Note: the PDK is modified. The flow below ran on ASAP7 with modified .lib files, in which the cells' delays, pin capacitances and power were randomly rescaled. The results are therefore not those of the original ASAP7. The other PDK files (.lef, .gds, wire RC) are unchanged.

## config.mk

```make
export PLATFORM = asap7
export DESIGN_NAME = dom_and_pipe
export DESIGN_NICKNAME = d
export VERILOG_FILES = /design/src/rtl/dom_and_pipe.sv
export SDC_FILE = /design/constraint.sdc
export NUM_CORES = 1
export LEC_CHECK = 0
export ABC_AREA = 1
export ABC_CLOCK_PERIOD_IN_PS = 165
export BC_NLDM_LIB_FILES = /design/modified/asap7sc7p5t_AO_RVT_FF_nldm_211120.lib /design/modified/asap7sc7p5t_INVBUF_RVT_FF_nldm_220122.lib /design/modified/asap7sc7p5t_OA_RVT_FF_nldm_211120.lib /design/modified/asap7sc7p5t_SIMPLE_RVT_FF_nldm_211120.lib /design/modified/asap7sc7p5t_SEQ_RVT_FF_nldm_220123.lib
export BUFFER_PORTS_ARGS = -buffer_cell BUFx3_ASAP7_75t_R
export CAP_MARGIN = 0
export CORE_AREA = 1 1 5.1 5.3
export CORNER = BC
export CTS_CLUSTER_SIZE = 20
export DETAILED_ROUTE_END_ITERATION = 8
export DIE_AREA = 0 0 6.1 6.3
export GPL_TIMING_DRIVEN = 1
export HOLD_SLACK_MARGIN = 8.0
export PLACE_DENSITY = 0.65
export SYNTH_ARGS = -nofsm -noshare
export SYNTH_HDL_FRONTEND = slang
export SYNTH_SLANG_ARGS = --single-unit
```

## constraint.sdc

```tcl
# times in ps, capacitances in fF
create_clock -name clk -period 165 [get_ports clk]
set_clock_uncertainty 20 [all_clocks]
set_input_delay 16.5 -clock clk [delete_from_list [all_inputs] [get_ports clk]]
set_output_delay 16.5 -clock clk [all_outputs]
set_load 2 [all_outputs]
```

## src/rtl/dom_and_pipe.sv

```systemverilog
// Domain-oriented-masking AND gadget of arbitrary order and lane count.
// Cross-domain products are reshared into a register stage, then compressed into registered output shares.
module dom_and_pipe #(
  parameter int ORDER = 1,
  parameter int WIDTH = 1
) (
  input  logic                                 clk,
  input  logic                                 rst,
  input  logic                                 in_valid,
  input  logic [(ORDER+1)*WIDTH-1:0]           a_sh,
  input  logic [(ORDER+1)*WIDTH-1:0]           b_sh,
  input  logic [(ORDER*(ORDER+1)/2)*WIDTH-1:0] rnd,
  output logic                                 out_valid,
  output logic [(ORDER+1)*WIDTH-1:0]           out_sh
);

  localparam int N  = ORDER + 1;
  localparam int NR = ORDER * (ORDER + 1) / 2;

  // Lexicographic index of the unordered share pair {i,j}; both c_ij and c_ji use the same mask.
  function automatic int pair_idx(input int i, input int j);
    int lo;
    int hi;
    lo = (i < j) ? i : j;
    hi = (i < j) ? j : i;
    return lo * ORDER - (lo * (lo - 1)) / 2 + (hi - lo - 1);
  endfunction

  logic [N*N*WIDTH-1:0] c_p0;
  logic [N*N*WIDTH-1:0] c_p1;
  logic                 vld_p1;
  logic [N*WIDTH-1:0]   sh_p1;
  logic [N*WIDTH-1:0]   sh_p2;
  logic                 vld_p2;

  always_comb begin
    c_p0 = '0;
    for (int i = 0; i < N; i++) begin
      for (int j = 0; j < N; j++) begin
        c_p0[(i*N+j)*WIDTH +: WIDTH] = a_sh[i*WIDTH +: WIDTH] & b_sh[j*WIDTH +: WIDTH];
        if (i != j) begin
          c_p0[(i*N+j)*WIDTH +: WIDTH] = c_p0[(i*N+j)*WIDTH +: WIDTH]
                                         ^ rnd[pair_idx(i, j)*WIDTH +: WIDTH];
        end
      end
    end
  end

  // ---- stage 1: resharing registers ----
  always_ff @(posedge clk) begin
    if (rst) begin
      vld_p1 <= 1'b0;
      c_p1   <= '0;
    end else begin
      vld_p1 <= in_valid;
      if (in_valid) begin
        c_p1 <= c_p0;
      end
    end
  end

  always_comb begin
    sh_p1 = '0;
    for (int i = 0; i < N; i++) begin
      for (int j = 0; j < N; j++) begin
        sh_p1[i*WIDTH +: WIDTH] = sh_p1[i*WIDTH +: WIDTH] ^ c_p1[(i*N+j)*WIDTH +: WIDTH];
      end
    end
  end

  // ---- stage 2: compressed output shares ----
  always_ff @(posedge clk) begin
    if (rst) begin
      vld_p2 <= 1'b0;
      sh_p2  <= '0;
    end else begin
      vld_p2 <= vld_p1;
      if (vld_p1) begin
        sh_p2 <= sh_p1;
      end
    end
  end

  assign out_valid = vld_p2;
  assign out_sh    = sh_p2;

endmodule

```

## asap7_excerpts/config.mk

```make
# Some lines of asap7/config.mk
# The design's config.mk overrides what is set with ?=.
export DONT_USE_CELLS          = *x1p*_ASAP7* *xp*_ASAP7*
export DONT_USE_CELLS          += SDF* ICG*
export IO_PLACER_H             ?= M4
export IO_PLACER_V             ?= M5
export PLACE_DENSITY ?= 0.60
export MIN_ROUTING_LAYER       ?= M2
export MIN_CLK_ROUTING_LAYER   ?= M4
export MAX_ROUTING_LAYER       ?= M7
```

## asap7_excerpts/tech.lef

```lef
# Some lines of asap7/lef/asap7_tech_1x_201209.lef
LAYER M1
  TYPE ROUTING ;
  DIRECTION VERTICAL ;
  PITCH 0.036 ;
  WIDTH 0.018 ;
END M1
LAYER M2
  TYPE ROUTING ;
  DIRECTION HORIZONTAL ;
  WIDTH 0.018 ;
  PITCH 0.045 0.036 ;
END M2
LAYER M3
  TYPE ROUTING ;
  DIRECTION VERTICAL ;
  PITCH 0.036 ;
  WIDTH 0.018 ;
END M3
LAYER M4
  TYPE ROUTING ;
  DIRECTION HORIZONTAL ;
  PITCH 0.048 ;
  WIDTH 0.024 ;
END M4
LAYER M5
  TYPE ROUTING ;
  DIRECTION VERTICAL ;
  PITCH 0.048 ;
  WIDTH 0.024 ;
END M5
LAYER M6
  TYPE ROUTING ;
  DIRECTION HORIZONTAL ;
  PITCH 0.064 ;
  WIDTH 0.032 ;
END M6
LAYER M7
  TYPE ROUTING ;
  DIRECTION VERTICAL ;
  PITCH 0.064 ;
  WIDTH 0.032 ;
  TYPE ROUTING ;
  DIRECTION VERTICAL ;
END M7
# Some lines of asap7/lef/asap7sc7p5t_28_R_1x_220121a.lef
SITE asap7sc7p5t
  CLASS CORE ;
  SIZE 0.054 BY 0.270 ;
END asap7sc7p5t
```

## asap7_excerpts/setRC.tcl

```tcl
# Some lines of asap7/setRC.tcl
# Resistance in kohm and capacitance in fF, per um of wire. Final timing uses extracted values instead.
set_layer_rc -layer M2 -resistance 4.62311E-02 -capacitance 1.84542E-01
set_layer_rc -layer M3 -resistance 3.63251E-02 -capacitance 1.53955E-01
set_layer_rc -layer M4 -resistance 2.03083E-02 -capacitance 1.89434E-01
set_layer_rc -layer M5 -resistance 1.93005E-02 -capacitance 1.71593E-01
set_layer_rc -layer M6 -resistance 1.18619E-02 -capacitance 1.76146E-01
set_layer_rc -layer M7 -resistance 1.25311E-02 -capacitance 1.47030E-01
set_wire_rc -signal -resistance 3.23151E-02 -capacitance 1.73323E-01
set_wire_rc -clock -resistance 5.13971E-02 -capacitance 1.44549E-01
```

## asap7_excerpts/modified/cells.lib

```liberty
/* Modified .lib (not the original ASAP7 values) */
/* An excerpt, not the whole library; the values are the modified ones that the flow read. It holds,
   for a selection of cell families, the type with the most total area after synthesis of the first
   run. Some cells of the worst setup path after synthesis of the first run are included. Delay
   tables are given for some arcs of that path, cut to the rows and columns near its slews and
   loads. The other tables are samples, cut to their first index points. All files have the units
   and conditions of the first. Other cells, attributes and tables are omitted. */
/* /design/modified/asap7sc7p5t_AO_RVT_FF_nldm_211120.lib (modified) */
library (asap7sc7p5t_AO_RVT_FF_nldm_211120) {
  delay_model : table_lookup;
  capacitive_load_unit (1,ff);
  leakage_power_unit : "1pW";
  time_unit : "1ps";
  voltage_unit : "1V";
  nom_voltage : 0.77;
  lu_table_template (delay_template_7x7_x1) {
    variable_1 : input_net_transition;
    variable_2 : total_output_net_capacitance;
  }
  cell (AO21x1_ASAP7_75t_R) {
    area : 0.08748;
    leakage_power () {
      value : 65.6121;
    }
    pin (Y) {
      direction : output;
      function : "(A1 * A2) + (B)";
      max_capacitance : 46.08;
      timing () {
        related_pin : "A1";
        timing_sense : positive_unate;
        timing_type : combinational;
        cell_fall (delay_template_7x7_x1) {
          index_1 ("40, 80");
          index_2 ("0.72, 1.44");
          values ( \
            "38.8183, 42.6435", \
            "49.0708, 53.1437" \
          );
        }
      }
    }
    pin (A1) {
      direction : input;
      capacitance : 0.446406;
      rise_capacitance : 0.446406;
      fall_capacitance : 0.44035;
    }
    pin (A2) {
      direction : input;
      capacitance : 0.456605;
      rise_capacitance : 0.456605;
      fall_capacitance : 0.456481;
    }
    pin (B) {
      direction : input;
      capacitance : 0.456813;
      rise_capacitance : 0.451309;
      fall_capacitance : 0.456813;
    }
  }
}
/* /design/modified/asap7sc7p5t_INVBUF_RVT_FF_nldm_220122.lib (modified) */
library (asap7sc7p5t_INVBUF_RVT_FF_nldm_211120) {
  lu_table_template (delay_template_7x7_x1) {
    variable_1 : input_net_transition;
    variable_2 : total_output_net_capacitance;
  }
  power_lut_template (power_template_7x7_x1) {
    variable_1 : input_transition_time;
    variable_2 : total_output_net_capacitance;
  }
  cell (BUFx6f_ASAP7_75t_R) {
    area : 0.1458;
    leakage_power () {
      value : 211.353;
    }
    pin (Y) {
      direction : output;
      function : "A";
      max_capacitance : 184.32;
      timing () {
        related_pin : "A";
        timing_sense : positive_unate;
        timing_type : combinational;
        cell_rise (delay_template_7x7_x1) {
          index_1 ("5, 10, 20");
          index_2 ("2.88, 5.76, 11.52");
          values ( \
            "11.4032, 13.1359, 16.1321", \
            "13.0103, 14.7342, 17.7044", \
            "15.5962, 17.3401, 20.3232" \
          );
        }
      }
    }
    pin (A) {
      direction : input;
      capacitance : 1.06653;
      rise_capacitance : 1.06653;
      fall_capacitance : 1.0637;
    }
  }
  cell (INVx1_ASAP7_75t_R) {
    area : 0.04374;
    leakage_power () {
      value : 28.7023;
    }
    pin (Y) {
      direction : output;
      function : "!A";
      max_capacitance : 46.08;
      timing () {
        related_pin : "A";
        timing_sense : negative_unate;
        timing_type : combinational;
        cell_rise (delay_template_7x7_x1) {
          index_1 ("5, 10");
          index_2 ("0.72, 1.44");
          values ( \
            "8.54578, 11.7952", \
            "10.9777, 14.5622" \
          );
        }
      }
      internal_power () {
        related_pin : "A";
        rise_power (power_template_7x7_x1) {
          index_1 ("5, 10, 20");
          index_2 ("0.72, 1.44");
          values ( \
            "0.291933, 0.300664", \
            "0.281082, 0.286336", \
            "0.284872, 0.286925" \
          );
        }
      }
    }
    pin (A) {
      direction : input;
      capacitance : 0.60167;
      rise_capacitance : 0.601637;
      fall_capacitance : 0.60167;
    }
  }
}
/* /design/modified/asap7sc7p5t_OA_RVT_FF_nldm_211120.lib (modified) */
library (asap7sc7p5t_OA_RVT_FF_nldm_211120) {
  lu_table_template (delay_template_7x7_x1) {
    variable_1 : input_net_transition;
    variable_2 : total_output_net_capacitance;
  }
  cell (OAI22x1_ASAP7_75t_R) {
    area : 0.1458;
    leakage_power () {
      value : 82.8538;
    }
    pin (Y) {
      direction : output;
      function : "(!A1 * !A2) + (!B1 * !B2)";
      max_capacitance : 46.08;
      timing () {
        related_pin : "A1";
        timing_sense : negative_unate;
        timing_type : combinational;
        cell_rise (delay_template_7x7_x1) {
          index_1 ("5, 10, 20");
          index_2 ("0.72, 1.44");
          values ( \
            "10.084, 12.7785", \
            "11.5732, 14.2597", \
            "13.7529, 16.9286" \
          );
        }
      }
    }
    pin (A1) {
      direction : input;
      capacitance : 1.10183;
      rise_capacitance : 1.08679;
      fall_capacitance : 1.10183;
    }
    pin (A2) {
      direction : input;
      capacitance : 1.22837;
      rise_capacitance : 1.22837;
      fall_capacitance : 1.22749;
    }
    pin (B1) {
      direction : input;
      capacitance : 1.01604;
      rise_capacitance : 1.01477;
      fall_capacitance : 1.01604;
    }
    pin (B2) {
      direction : input;
      capacitance : 1.14932;
      rise_capacitance : 1.14932;
      fall_capacitance : 1.13419;
    }
  }
}
/* /design/modified/asap7sc7p5t_SIMPLE_RVT_FF_nldm_211120.lib (modified) */
library (asap7sc7p5t_SIMPLE_RVT_FF_nldm_250407) {
  lu_table_template (delay_template_7x7) {
    variable_1 : input_net_transition;
    variable_2 : total_output_net_capacitance;
  }
  power_lut_template (power_template_7x7) {
    variable_1 : input_transition_time;
    variable_2 : total_output_net_capacitance;
  }
  cell (NAND2x1_ASAP7_75t_R) {
    area : 0.08748;
    cell_leakage_power : 58.4182;
    leakage_power () {
      value : 58.4182;
    }
    pin (Y) {
      direction : output;
      function : "(!A) + (!B)";
      max_capacitance : 46.08;
      timing () {
        related_pin : "A";
        timing_sense : negative_unate;
        timing_type : combinational;
        cell_rise (delay_template_7x7) {
          index_1 ("5, 10");
          index_2 ("0.72, 1.44, 2.88");
          values ( \
            "9.84877, 12.3916, 17.3346", \
            "11.9304, 14.4884, 19.465" \
          );
        }
      }
    }
    pin (A) {
      direction : input;
      capacitance : 0.981872;
      rise_capacitance : 0.981872;
      fall_capacitance : 0.951232;
    }
    pin (B) {
      direction : input;
      capacitance : 0.9833;
      rise_capacitance : 0.981835;
      fall_capacitance : 0.9833;
    }
  }
  cell (NOR2x1_ASAP7_75t_R) {
    area : 0.08748;
    cell_leakage_power : 27.9825;
    leakage_power () {
      value : 27.9825;
    }
    pin (Y) {
      direction : output;
      function : "(!A * !B)";
      max_capacitance : 46.08;
      timing () {
        related_pin : "B";
        timing_sense : negative_unate;
        timing_type : combinational;
        cell_rise (delay_template_7x7) {
          index_1 ("10, 20, 40");
          index_2 ("0.72, 1.44, 2.88");
          values ( \
            "7.20373, 9.2415, 12.9808", \
            "8.93637, 11.6645, 16.041", \
            "11.2577, 14.8037, 20.5184" \
          );
        }
      }
      internal_power () {
        related_pin : "B";
        rise_power (power_template_7x7) {
          index_1 ("5, 10, 20");
          index_2 ("0.72, 1.44, 2.88");
          values ( \
            "0.868338, 0.888405, 0.904545", \
            "0.846026, 0.862668, 0.8846", \
            "0.842084, 0.850528, 0.864514" \
          );
        }
      }
    }
    pin (A) {
      direction : input;
      capacitance : 0.762608;
      rise_capacitance : 0.736925;
      fall_capacitance : 0.762608;
    }
    pin (B) {
      direction : input;
      capacitance : 0.772933;
      rise_capacitance : 0.772933;
      fall_capacitance : 0.771561;
    }
  }
  cell (XOR2x2_ASAP7_75t_R) {
    area : 0.16038;
    cell_leakage_power : 119.867;
    leakage_power () {
      value : 119.867;
    }
    pin (Y) {
      direction : output;
      function : "(A * !B) + (!A * B)";
      max_capacitance : 92.16;
      timing () {
        related_pin : "A";
        timing_sense : non_unate;
        timing_type : combinational;
        cell_rise (delay_template_7x7) {
          index_1 ("5, 10");
          index_2 ("1.44, 2.88, 5.76");
          values ( \
            "30.9816, 34.449, 40.3515", \
            "32.9496, 36.4225, 42.3238" \
          );
        }
      }
    }
    pin (A) {
      direction : input;
      capacitance : 0.816577;
      rise_capacitance : 0.75335;
      fall_capacitance : 0.816577;
    }
    pin (B) {
      direction : input;
      capacitance : 0.887027;
      rise_capacitance : 0.887027;
      fall_capacitance : 0.881664;
    }
  }
}
/* /design/modified/asap7sc7p5t_SEQ_RVT_FF_nldm_220123.lib (modified) */
library (asap7sc7p5t_SEQ_RVT_FF_nldm_220123) {
  lu_table_template (delay_template_7x7) {
    variable_1 : input_net_transition;
    variable_2 : total_output_net_capacitance;
  }
  power_lut_template (passive_power_template_7x1) {
    variable_1 : input_transition_time;
  }
  cell (DFFHQNx1_ASAP7_75t_R) {
    area : 0.2916;
    leakage_power () {
      value : 111.517;
    }
    pin (QN) {
      direction : output;
      function : "IQN";
      max_capacitance : 46.08;
      timing () {
        related_pin : "CLK";
        timing_sense : non_unate;
        timing_type : rising_edge;
        cell_fall (delay_template_7x7) {
          index_1 ("5, 10");
          index_2 ("2.88, 5.76");
          values ( \
            "68.1674, 82.6978", \
            "70.6758, 85.2046" \
          );
        }
      }
    }
    pin (CLK) {
      direction : input;
      capacitance : 0.412388;
      rise_capacitance : 0.408785;
      fall_capacitance : 0.412388;
      internal_power () {
        when : "(!D * !QN)";
        fall_power (passive_power_template_7x1) {
          index_1 ("5, 10");
          values ( \
            "1.05111, 1.04263" \
          );
        }
      }
    }
    pin (D) {
      direction : input;
      capacitance : 0.490866;
      rise_capacitance : 0.490866;
      fall_capacitance : 0.489212;
    }
    ff (IQN,IQNN) {
      clocked_on : "CLK";
      next_state : "!D";
    }
  }
}
```

The following results are with the modified .lib, not the original.
== Cells and area after synthesis of the first run, for the excerpt's cell types ==
Cells by type
  DFFHQNx1: number 8, total area 2.333 um2
  NOR2x1: number 15, total area 1.312 um2
  INVx1: number 13, total area 0.569 um2
  NAND2x1: number 4, total area 0.350 um2
  XOR2x2: number 2, total area 0.321 um2
  OAI22x1: number 2, total area 0.292 um2
  AO21x1: number 2, total area 0.175 um2
  BUFx6f: number 1, total area 0.146 um2
  other types (6): number 8, total area 0.962 um2
  total: number 55, total area 6.459 um2

== Worst setup path after synthesis of the first run, arc by arc ==
No wires, ideal clock.
Start of the path
  path kind: register to register
  launch clock arrival: 0.0 ps
Arc by arc
  DFFHQNx1: pins CLK -> QN, transitions rise -> fall, slew at the input 0.0 ps, fanout 5, load capacitance 3.17 fF, arc delay 67.1 ps, arrival at the output 67.1 ps
  AO21x1: pins A1 -> Y, transitions fall -> fall, slew at the input 42.8 ps, fanout 1, load capacitance 0.77 fF, arc delay 39.8 ps, arrival at the output 106.9 ps
  NOR2x1: pins B -> Y, transitions fall -> rise, slew at the input 14.2 ps, fanout 1, load capacitance 0.49 fF, arc delay 7.2 ps, arrival at the output 114.1 ps
End of the path
  data arrival time: 114.1 ps
  data required time: 119.9 ps
  setup slack: 5.8 ps

The following results are with the modified .lib, not the original.
==> impl_metrics.toml, run 1 <==
[outcome]
status = "complete, no violations"

[floorplanning]
num_rows = 15
initial_core_util = 0.3938
core_area_um2 = 16.40
fp.dieH_um = 6.300
dieArea_um2 = 38.43
die_w_um = 6.100
pin_count = 11

[critical_path]
worstSetupEndpointType = "primary output"
worstReg2RegStart = "c_p1[3]"
cp-endpoint = "out_sh[1]"
startpoint_type = "flop"
worstSetupPathType = "flop to primary output"
reg2reg_slack_ps = 13
crit_arrival_ps = 117
cp.required_ps = 129
worst_r2r_path_depth = 3
cp_max_fo = 2
reg2reg_to = "out_sh[1]"
setup.worst_path.start = "out_sh[1]"

[yosys]
synthCells = 55
synth_top_area_cell = "DFFHQNx1"
avgSynthCellArea_um2 = 0.1174
synth_top_area_frac = 0.3612
ys_seq_area_frac = 0.3612
synth_seq_cells = 8
synthTopCellsByArea = "DFFHQNx1 36%, NOR2x1 20%, INVx1 8.8%"
ys_types = 14
netlist_area_um2 = 6.459
yosysWarnings = 1
postSynthNetCount = 63

[pwr]
leakagePower_nw = 4.123
power_density_nw_per_um2 = 22060
intPower_mw = 0.1770
pwr-share-seq = 0.528
p_sw_frac = 0.1859
power_mw = 0.2174
pwr-share-clk = 0.230
p_comb_frac = 0.242
ir_drop_mv = 4.562
p_sw_mw = 0.04042

[cts]
cts.clk_slew.worst_paths_ps = 10
h-tree-depth = 1
cts_sinks = 8
clkLatencyLatePin_ps = 27
cts_buffers = 3
cts_tree = "built"
postCtsSetupBuffers = 0
clk_root_buffer_cell = "BUFx2"
clk_path_buf_depth = 2

[route]
drt_first_pass_iters = 1
drt_iter0_drc = 0
drcViolationCount = 0
postRouteAntennaNets = 0
wl_um = 91
viasPerCell = 4.126
wire_per_inst_um = 0.7647
dr_total_vias = 491

[timing]
final.setup.tns_ps = 0
hold_viol = 0
post-route-period-util = 0.9300
max_freq_mhz = 6517
finalSetupViolations = 0
fin_crit_ps = 153.4
drv_slew = 0
rsz0062_at_grt = "false"
tightest_slew_ps = 39.19
slew-limit-headroom = 0.8775

[global_route]
grt.overflow.total = 0
grt_pass1_vias = 511
grt_usage = 0.03751
grt_pass1_wl_um = 172
grt_max_degree = 7

[final_layout]
nNetsFinal = 99
n_antenna_cell = 0
drive_gt1_frac = 0.4607
area_delta_synth_final_pct = 52.59
fin_util = 0.6009

[placement]
place.gp.congestion = 0.4702
numPortBuffers = 10
place_hpwl_um = 67.70

[flow_run]
maxCapViolCount = 0

[min_path]
hold_path.class = "input pin to flop"
==> flip-flops by register name, summed over array words and instances (netlist names) <==
register   flops
out_valid      1
c_p1           4
out_sh         2
vld_p1         1
==> final cells by class <==
cell class,count,area (µm²)
tap,30,0.8748
multi-input combinational,30,3.149
fill,102,6.546
timing repair buffer,33,2.566
sequential,8,2.333
clock buffer,3,0.2187
inverter,15,0.7144
==> worst min-delay path by stage <==
| stage | to | slack (ps) | from | depth (start not counted) |
|---|---|---|---|---|
| 2_1_floorplan | c_p1[0] | -4 | b_sh[0] | 2 |
| 3_5_place_dp | out_valid | 4 | rst | 2 |
| 6_report | out_valid | 11 | rst | 5 |
| 4_1_cts | out_valid | 11 | rst | 5 |
| 5_1_grt | out_valid | 11 | rst | 5 |
| 3_3_place_gp | out_valid | 4 | rst | 2 |
==> timing repair <==
item,CTS,global route
gates resized for setup,0,0
hold buffers,22,0
hold endpoints to repair,8,0
==> cell families (layout without fill, tap and decap cells) <==
family / Yosys count / count (layout) / synth area share
buf+inv: 17 / 51 / 0.1512
xor+xnor: 2 / 2 / 0.04966
simple gates: 22 / 22 / 0.3296
flops: 8 / 8 / 0.3612
compound gates: 6 / 6 / 0.1084
==> stage by stage <==
stage	worst slack (ps)	hold WS [ps]	instances	cell area [µm²]
6_report	11.55	11.32	119	9.856
3_3_place_gp	5.766	4.137	94	8.034
2_1_floorplan	5.768	-4.199	55	6.459
4_1_cts	9.422	10.72	119	9.856
3_5_place_dp	4.454	3.941	94	8.034
5_1_grt	5.668	10.77	119	9.856
==> cells in the mapped netlist, drive strengths merged <==
library cell	number
AO21	2
OAI22	2
BUF	2
NOR3	2
NOR2	15
OAI21	2
INV	15
NAND2	5
DFFHQN	8
XOR2	2
==> routing by layer <==
layer  vias up  track usage  wire length [µm]
M5           0      0.03591                 7
M1         226            -                 -
M7           -            0                 0
M2         243      0.05629                28
M6           0            0                 0
M3          16      0.07079                45
M4           6      0.02294                10
==> power by group through the flow <==
stage          Clock (mW)  Combinational (mW)  Sequential (mW)
6_report           0.0500              0.0526            0.115
5_1_grt            0.0536              0.0547            0.115
4_1_cts            0.0508              0.0529            0.115
3_5_place_dp            0              0.0403            0.118
3_3_place_gp            0              0.0402            0.117
2_1_floorplan           0              0.0303            0.117
==> cells in the final DEF (no fill, tap or decap) <==
master / count
BUFx3: 11
NAND2x1: 4
INVx4: 1
INVx1: 13
OAI21x1: 2
NOR2x1: 15
XOR2x2: 2
OAI22x1: 2
BUFx2: 25
INVx2: 1
AO21x1: 2
DFFHQNx1: 8
NAND2x2: 1
NOR3x1: 2
==> critical path: stages, from the launching register on <==
cell and delay [ps]:
DFFHQNx1 59, INVx1 15, BUFx3 16
(Power assumes the default switching activity.)
==> run 2, diff against run 1 <==
Settings changed: BUFFER_PORTS_ARGS -buffer_cell BUFx3_ASAP7_75t_R to -buffer_cell BUFx2_ASAP7_75t_R.
The following results are with the modified .lib, not the original.
==> impl_metrics.toml, run 2 (same netlist as run 1, synthesis figures left out) <==
[placement]
place.gp.congestion = 0.4713
place_ws_ps = 4.064
numPortBuffers = 10
place_hpwl_um = 70.80

[floorplanning]
fp.dieH_um = 6.300
num_rows = 15
initial_core_util = 0.3938
pin_count = 11
core_area_um2 = 16.40
dieArea_um2 = 38.43
die_w_um = 6.100

[timing]
finalSetupViolations = 0
max_freq_mhz = 6204
hold_viol = 0
fin_crit_ps = 161.2
slew-limit-headroom = 0.8760
fin_ws_ps = 3.801
tightest_slew_ps = 39.69
drv_slew = 0
post-route-period-util = 0.9770
final.setup.tns_ps = 0
rsz0062_at_grt = "false"
hold_ws_ps = 10.27

[route]
viasPerCell = 4.075
drt_first_pass_iters = 2
postRouteAntennaNets = 0
dr_total_vias = 489
drt_iter0_drc = 8
wl_um = 106
drcViolationCount = 0
wire_per_inst_um = 0.8833

[critical_path]
path_cells = "INVx1 -> OAI21x1 -> BUFx2 -> NOR2x1 -> BUFx2"
crit_arrival_ps = 157
startpoint_type = "flop"
crit_buf_inv = 3
worstSetupEndpointType = "flop"
worst_r2r_path_depth = 5
crit_family = "flip-flops"
worstSetupPathType = "flop to flop"
reg2reg_to = "c_p1[2]"
path_common_cell = "BUFx2"
cp_slowest_stage_delay_ps = 63
cp_max_fo = 2
crit_slowest_cell = "DFFHQNx1"
worstReg2RegStart = "c_p1[2]"
reg2reg_slack_ps = 4
cp.required_ps = 161

[global_route]
grt_usage = 0.04022
grt_pass1_vias = 515
grt_max_degree = 6
grt_pass1_wl_um = 183
grt.overflow.total = 0

[pwr]
p_sw_frac = 0.1883
p_comb_frac = 0.237
p_sw_mw = 0.04066
intPower_mw = 0.1753
power_mw = 0.2160
ir_drop_mv = 6.293
leakagePower_nw = 3.981
pwr-share-clk = 0.231
pwr-share-seq = 0.531
power_density_nw_per_um2 = 22080

[flow_run]
maxCapViolCount = 0

[min_path]
hp-start = "in_valid"
hold_path.class = "input pin to flop"
whs_path_depth = 5
holdPathEnd = "c_p1[1]"

[cts]
cts.clk_slew.worst_paths_ps = 10
cts_sinks = 8
ctsHoldBuffers = 23
cts_buffers = 3
cts_tree = "built"
clk_root_buffer_cell = "BUFx2"
postCtsSetupBuffers = 0
clkLatencyLatePin_ps = 27
postCtsResizedCells = 0
clk_path_buf_depth = 2
h-tree-depth = 1

[final_layout]
fillCellCount = 98
drive_gt1_frac = 0.4667
mostFrequentLayoutCell = "BUFx2"
nNetsFinal = 100
area_delta_synth_final_pct = 51.47
regMostFlops = "c_p1"
final_cell_mix = "36 x BUFx2, 15 x NOR2x1, 13 x INVx1"
largest_reg_flops = 4
n_antenna_cell = 0

[outcome]
status = "complete, no violations"
==> run 2: worst max-delay path by stage <==
| stage | start | endpoint | slack [ps] | cells past startpoint |
|---|---|---|---|---|
| floorplan | vld_p1 | out_sh[0] | 6 | 2 |
| global route | c_p1[2] | c_p1[2] | 0.5 | 5 |
| detailed placement | c_p1[3] | out_sh[1] | 4 | 3 |
| finish | c_p1[2] | c_p1[2] | 4 | 5 |
| global placement | c_p1[3] | out_sh[1] | 6 | 3 |
| CTS | c_p1[2] | c_p1[2] | 5 | 5 |
==> run 2: stage by stage <==
stage	instance area [µm²]	std cells	utilization
after floorplan	6.459	55	-
after global placement	7.888	94	0.4809
after detailed placement	7.888	94	0.4809
after CTS	9.783	120	0.5964
after global routing	9.783	120	0.5964
final	9.783	120	0.5964
==> run 2: power groups by stage <==
stage | clock, mW | sequential [mW] | combinational (mW)
finish | 0.0499 | 0.115 | 0.0513
global route | 0.0535 | 0.115 | 0.0532
CTS | 0.0505 | 0.115 | 0.0513
detailed placement | 0 | 0.118 | 0.0379
global placement | 0 | 0.117 | 0.0376
floorplan | 0 | 0.117 | 0.0303
==> run 2: worst min-delay path, cell delays in order <==
cell and delay [ps]:
BUFx2 10, BUFx2 16, OAI21x1 13, NOR2x1 7, BUFx2 12
==> run 2: layout make-up <==
type	count	area [µm²]	area share
Multi-Input combinational cell	30	3.149	0.3219
Timing Repair Buffer	34	2.493	0.2548
Tap cell	30	0.8748	0.08942
Clock buffer	3	0.2187	0.02235
Sequential cell	8	2.333	0.2385
Inverter	15	0.7144	0.07303
==> run 2: metal layers <==
layer / GRT usage / routed length (µm) / vias up
M1: - / - / 228
M2: 0.05846 / 35 / 240
M3: 0.08299 / 54 / 16
M4: 0.01720 / 8 / 5
M5: 0.03808 / 6 / 0
M6: 0 / 0 / 0
M7: 0 / 0 / -
==> run 3, diff against run 2 <==
Settings changed: ABC_AREA 1 to default, PLACE_DENSITY 0.65 to 0.56.
The following results are with the modified .lib, not the original.
==> impl_metrics.toml, run 3 <==
[timing]
finalSetupViolations = 0
hold_ws_ps = 8.484
final.setup.tns_ps = 0
fin_ws_ps = 6.320
post-route-period-util = 0.9617
max_freq_mhz = 6302
fin_crit_ps = 158.7
rsz0062_at_grt = "false"
hold_viol = 0
drv_slew = 0
slew-limit-headroom = 0.8849
tightest_slew_ps = 36.82

[pwr]
pwr-share-seq = 0.554
p_sw_frac = 0.1612
p_sw_mw = 0.03340
p_comb_frac = 0.207
intPower_mw = 0.1738
power_mw = 0.2072
power_density_nw_per_um2 = 25890
ir_drop_mv = 6.237
pwr-share-clk = 0.239
leakagePower_nw = 3.486

[final_layout]
drive_gt1_frac = 0.6094
nNetsFinal = 74
area_delta_synth_final_pct = 56.40
largest_reg_flops = 4
finalInstanceArea_um2 = 8.004
fillCellCount = 97
regMostFlops = "c_p1"
final_cells = 94
fin_util = 0.4880
n_antenna_cell = 0
final_cell_mix = "26 x BUFx2, 8 x DFFHQNx1, 4 x INVx1"
mostFrequentLayoutCell = "BUFx2"

[global_route]
grt_max_degree = 8
grt_usage = 0.03159
grt_pass1_wl_um = 143
grt.overflow.total = 0
grt_pass1_vias = 387

[yosys]
ys_async_sr_fraction = 0
yosysWarnings = 1
synth_top_area_frac = 0.4558
synth_top_area_cell = "DFFHQNx1"
synth_seq_cells = 8
synthCells = 36
netlist_area_um2 = 5.118
ys_types = 14
ys_seq_area_frac = 0.4558
netlist_top_cells_count = "8 x DFFHQNx1, 4 x INVx1, 3 x AND2x2, 3 x NOR2x1"
avgSynthCellArea_um2 = 0.1422
postSynthNetCount = 44
synthTopCellsByArea = "DFFHQNx1 46%, XNOR2x1 6.8%, XOR2x2 6.3%"
yosysMostFrequentCell = "DFFHQNx1"
synthFlopType = "DFFHQNx1"

[cts]
clk_root_buffer_cell = "BUFx2"
ctsHoldBuffers = 13
cts_tree = "built"
cts_sinks = 8
postCtsSetupBuffers = 0
postCtsResizedCells = 0
clk_path_buf_depth = 2
cts.clk_slew.worst_paths_ps = 10
clkLatencyLatePin_ps = 26
h-tree-depth = 1
cts_buffers = 3

[placement]
placed_area_um2 = 6.838
place_ws_ps = -1.336
place_hpwl_um = 57.10
place.gp.congestion = 0.4732
dpl.cell_count = 78
numPortBuffers = 10

[floorplanning]
dieArea_um2 = 38.43
die_w_um = 6.100
core_area_um2 = 16.40
initial_core_util = 0.3120
fp.dieH_um = 6.300
pin_count = 11
num_rows = 15

[route]
wl_um = 78
viasPerCell = 3.904
wire_per_inst_um = 0.8298
postRouteAntennaNets = 0
drcViolationCount = 0
drt_iter0_drc = 0
drt_first_pass_iters = 1
dr_total_vias = 367

[critical_path]
crit_arrival_ps = 122
startpoint_type = "flop"
cp_max_fo = 2
cp.required_ps = 129
worstSetupEndpointType = "primary output"
worstSetupPathType = "flop to primary output"
reg2reg_slack_ps = 7

[outcome]
status = "complete, no violations"

[min_path]
hold_path.class = "input pin to flop"

[flow_run]
maxCapViolCount = 0
[run 3: cell types whose count changed after synthesis, moves of 2 or more]
cell	change
NOR2x1	-12
INVx1	-9
AND2x2	+3
AND3x1	+2
AOI21x1	+2
NAND2x1	-2
NOR3x1	-2
OA211x2	+2
OA21x2	+2
OAI21x1	-2
OAI22x1	-2
XNOR2x1	+2
[run 3: path summary, 6_finish.rpt]
kind / start / end / depth (start not counted)
hold reg to reg: vld_p1 / out_valid / 3
setup / recovery: out_sh[1] / out_sh[1] / 2
hold / removal: in_valid / vld_p1 / 3
setup reg to reg: c_p1[2] / out_sh[1] / 2
[run 3: power groups by stage]
stage | logic (mW) | clock network, mW | registers (mW)
2_1_floorplan | 0.0266 | 0 | 0.118
3_3_place_gp | 0.0358 | 0 | 0.117
3_5_place_dp | 0.0359 | 0 | 0.117
4_1_cts | 0.0432 | 0.0504 | 0.115
5_1_grt | 0.0445 | 0.0533 | 0.115
6_report | 0.0429 | 0.0495 | 0.115
[run 3: per-layer routing]
metal,track usage,vias up,wire [µm]
M7,0,-,0
M6,0,0,0
M5,0.03264,0,5
M4,0.02064,4,11
M3,0.05207,18,34
M2,0.05361,177,27
M1,-,168,-
[run 3: kinds of logic after synthesis]
kind of cell | synth area share
flip-flops | 0.4558
AND/OR/NAND/NOR | 0.1709
buffers and inverters | 0.07692
AO/OA/AOI/OAI | 0.1652
XOR/XNOR | 0.1311
[run 3: cell type report]
cell class,count,area [µm²],share of cell area
clock buffers,3,0.2187,0.02732
flip-flops and latches,8,2.333,0.2914
well taps,30,0.8748,0.1093
multi-input cells,22,2.391,0.2987
repair buffers,26,1.939,0.2423
inverters,5,0.2479,0.03097
[run 3: worst max-delay path, cell delays in order, from the launching register on]
cell and delay, ps:
DFFHQNx1 63, INVx1 15, BUFx2 18
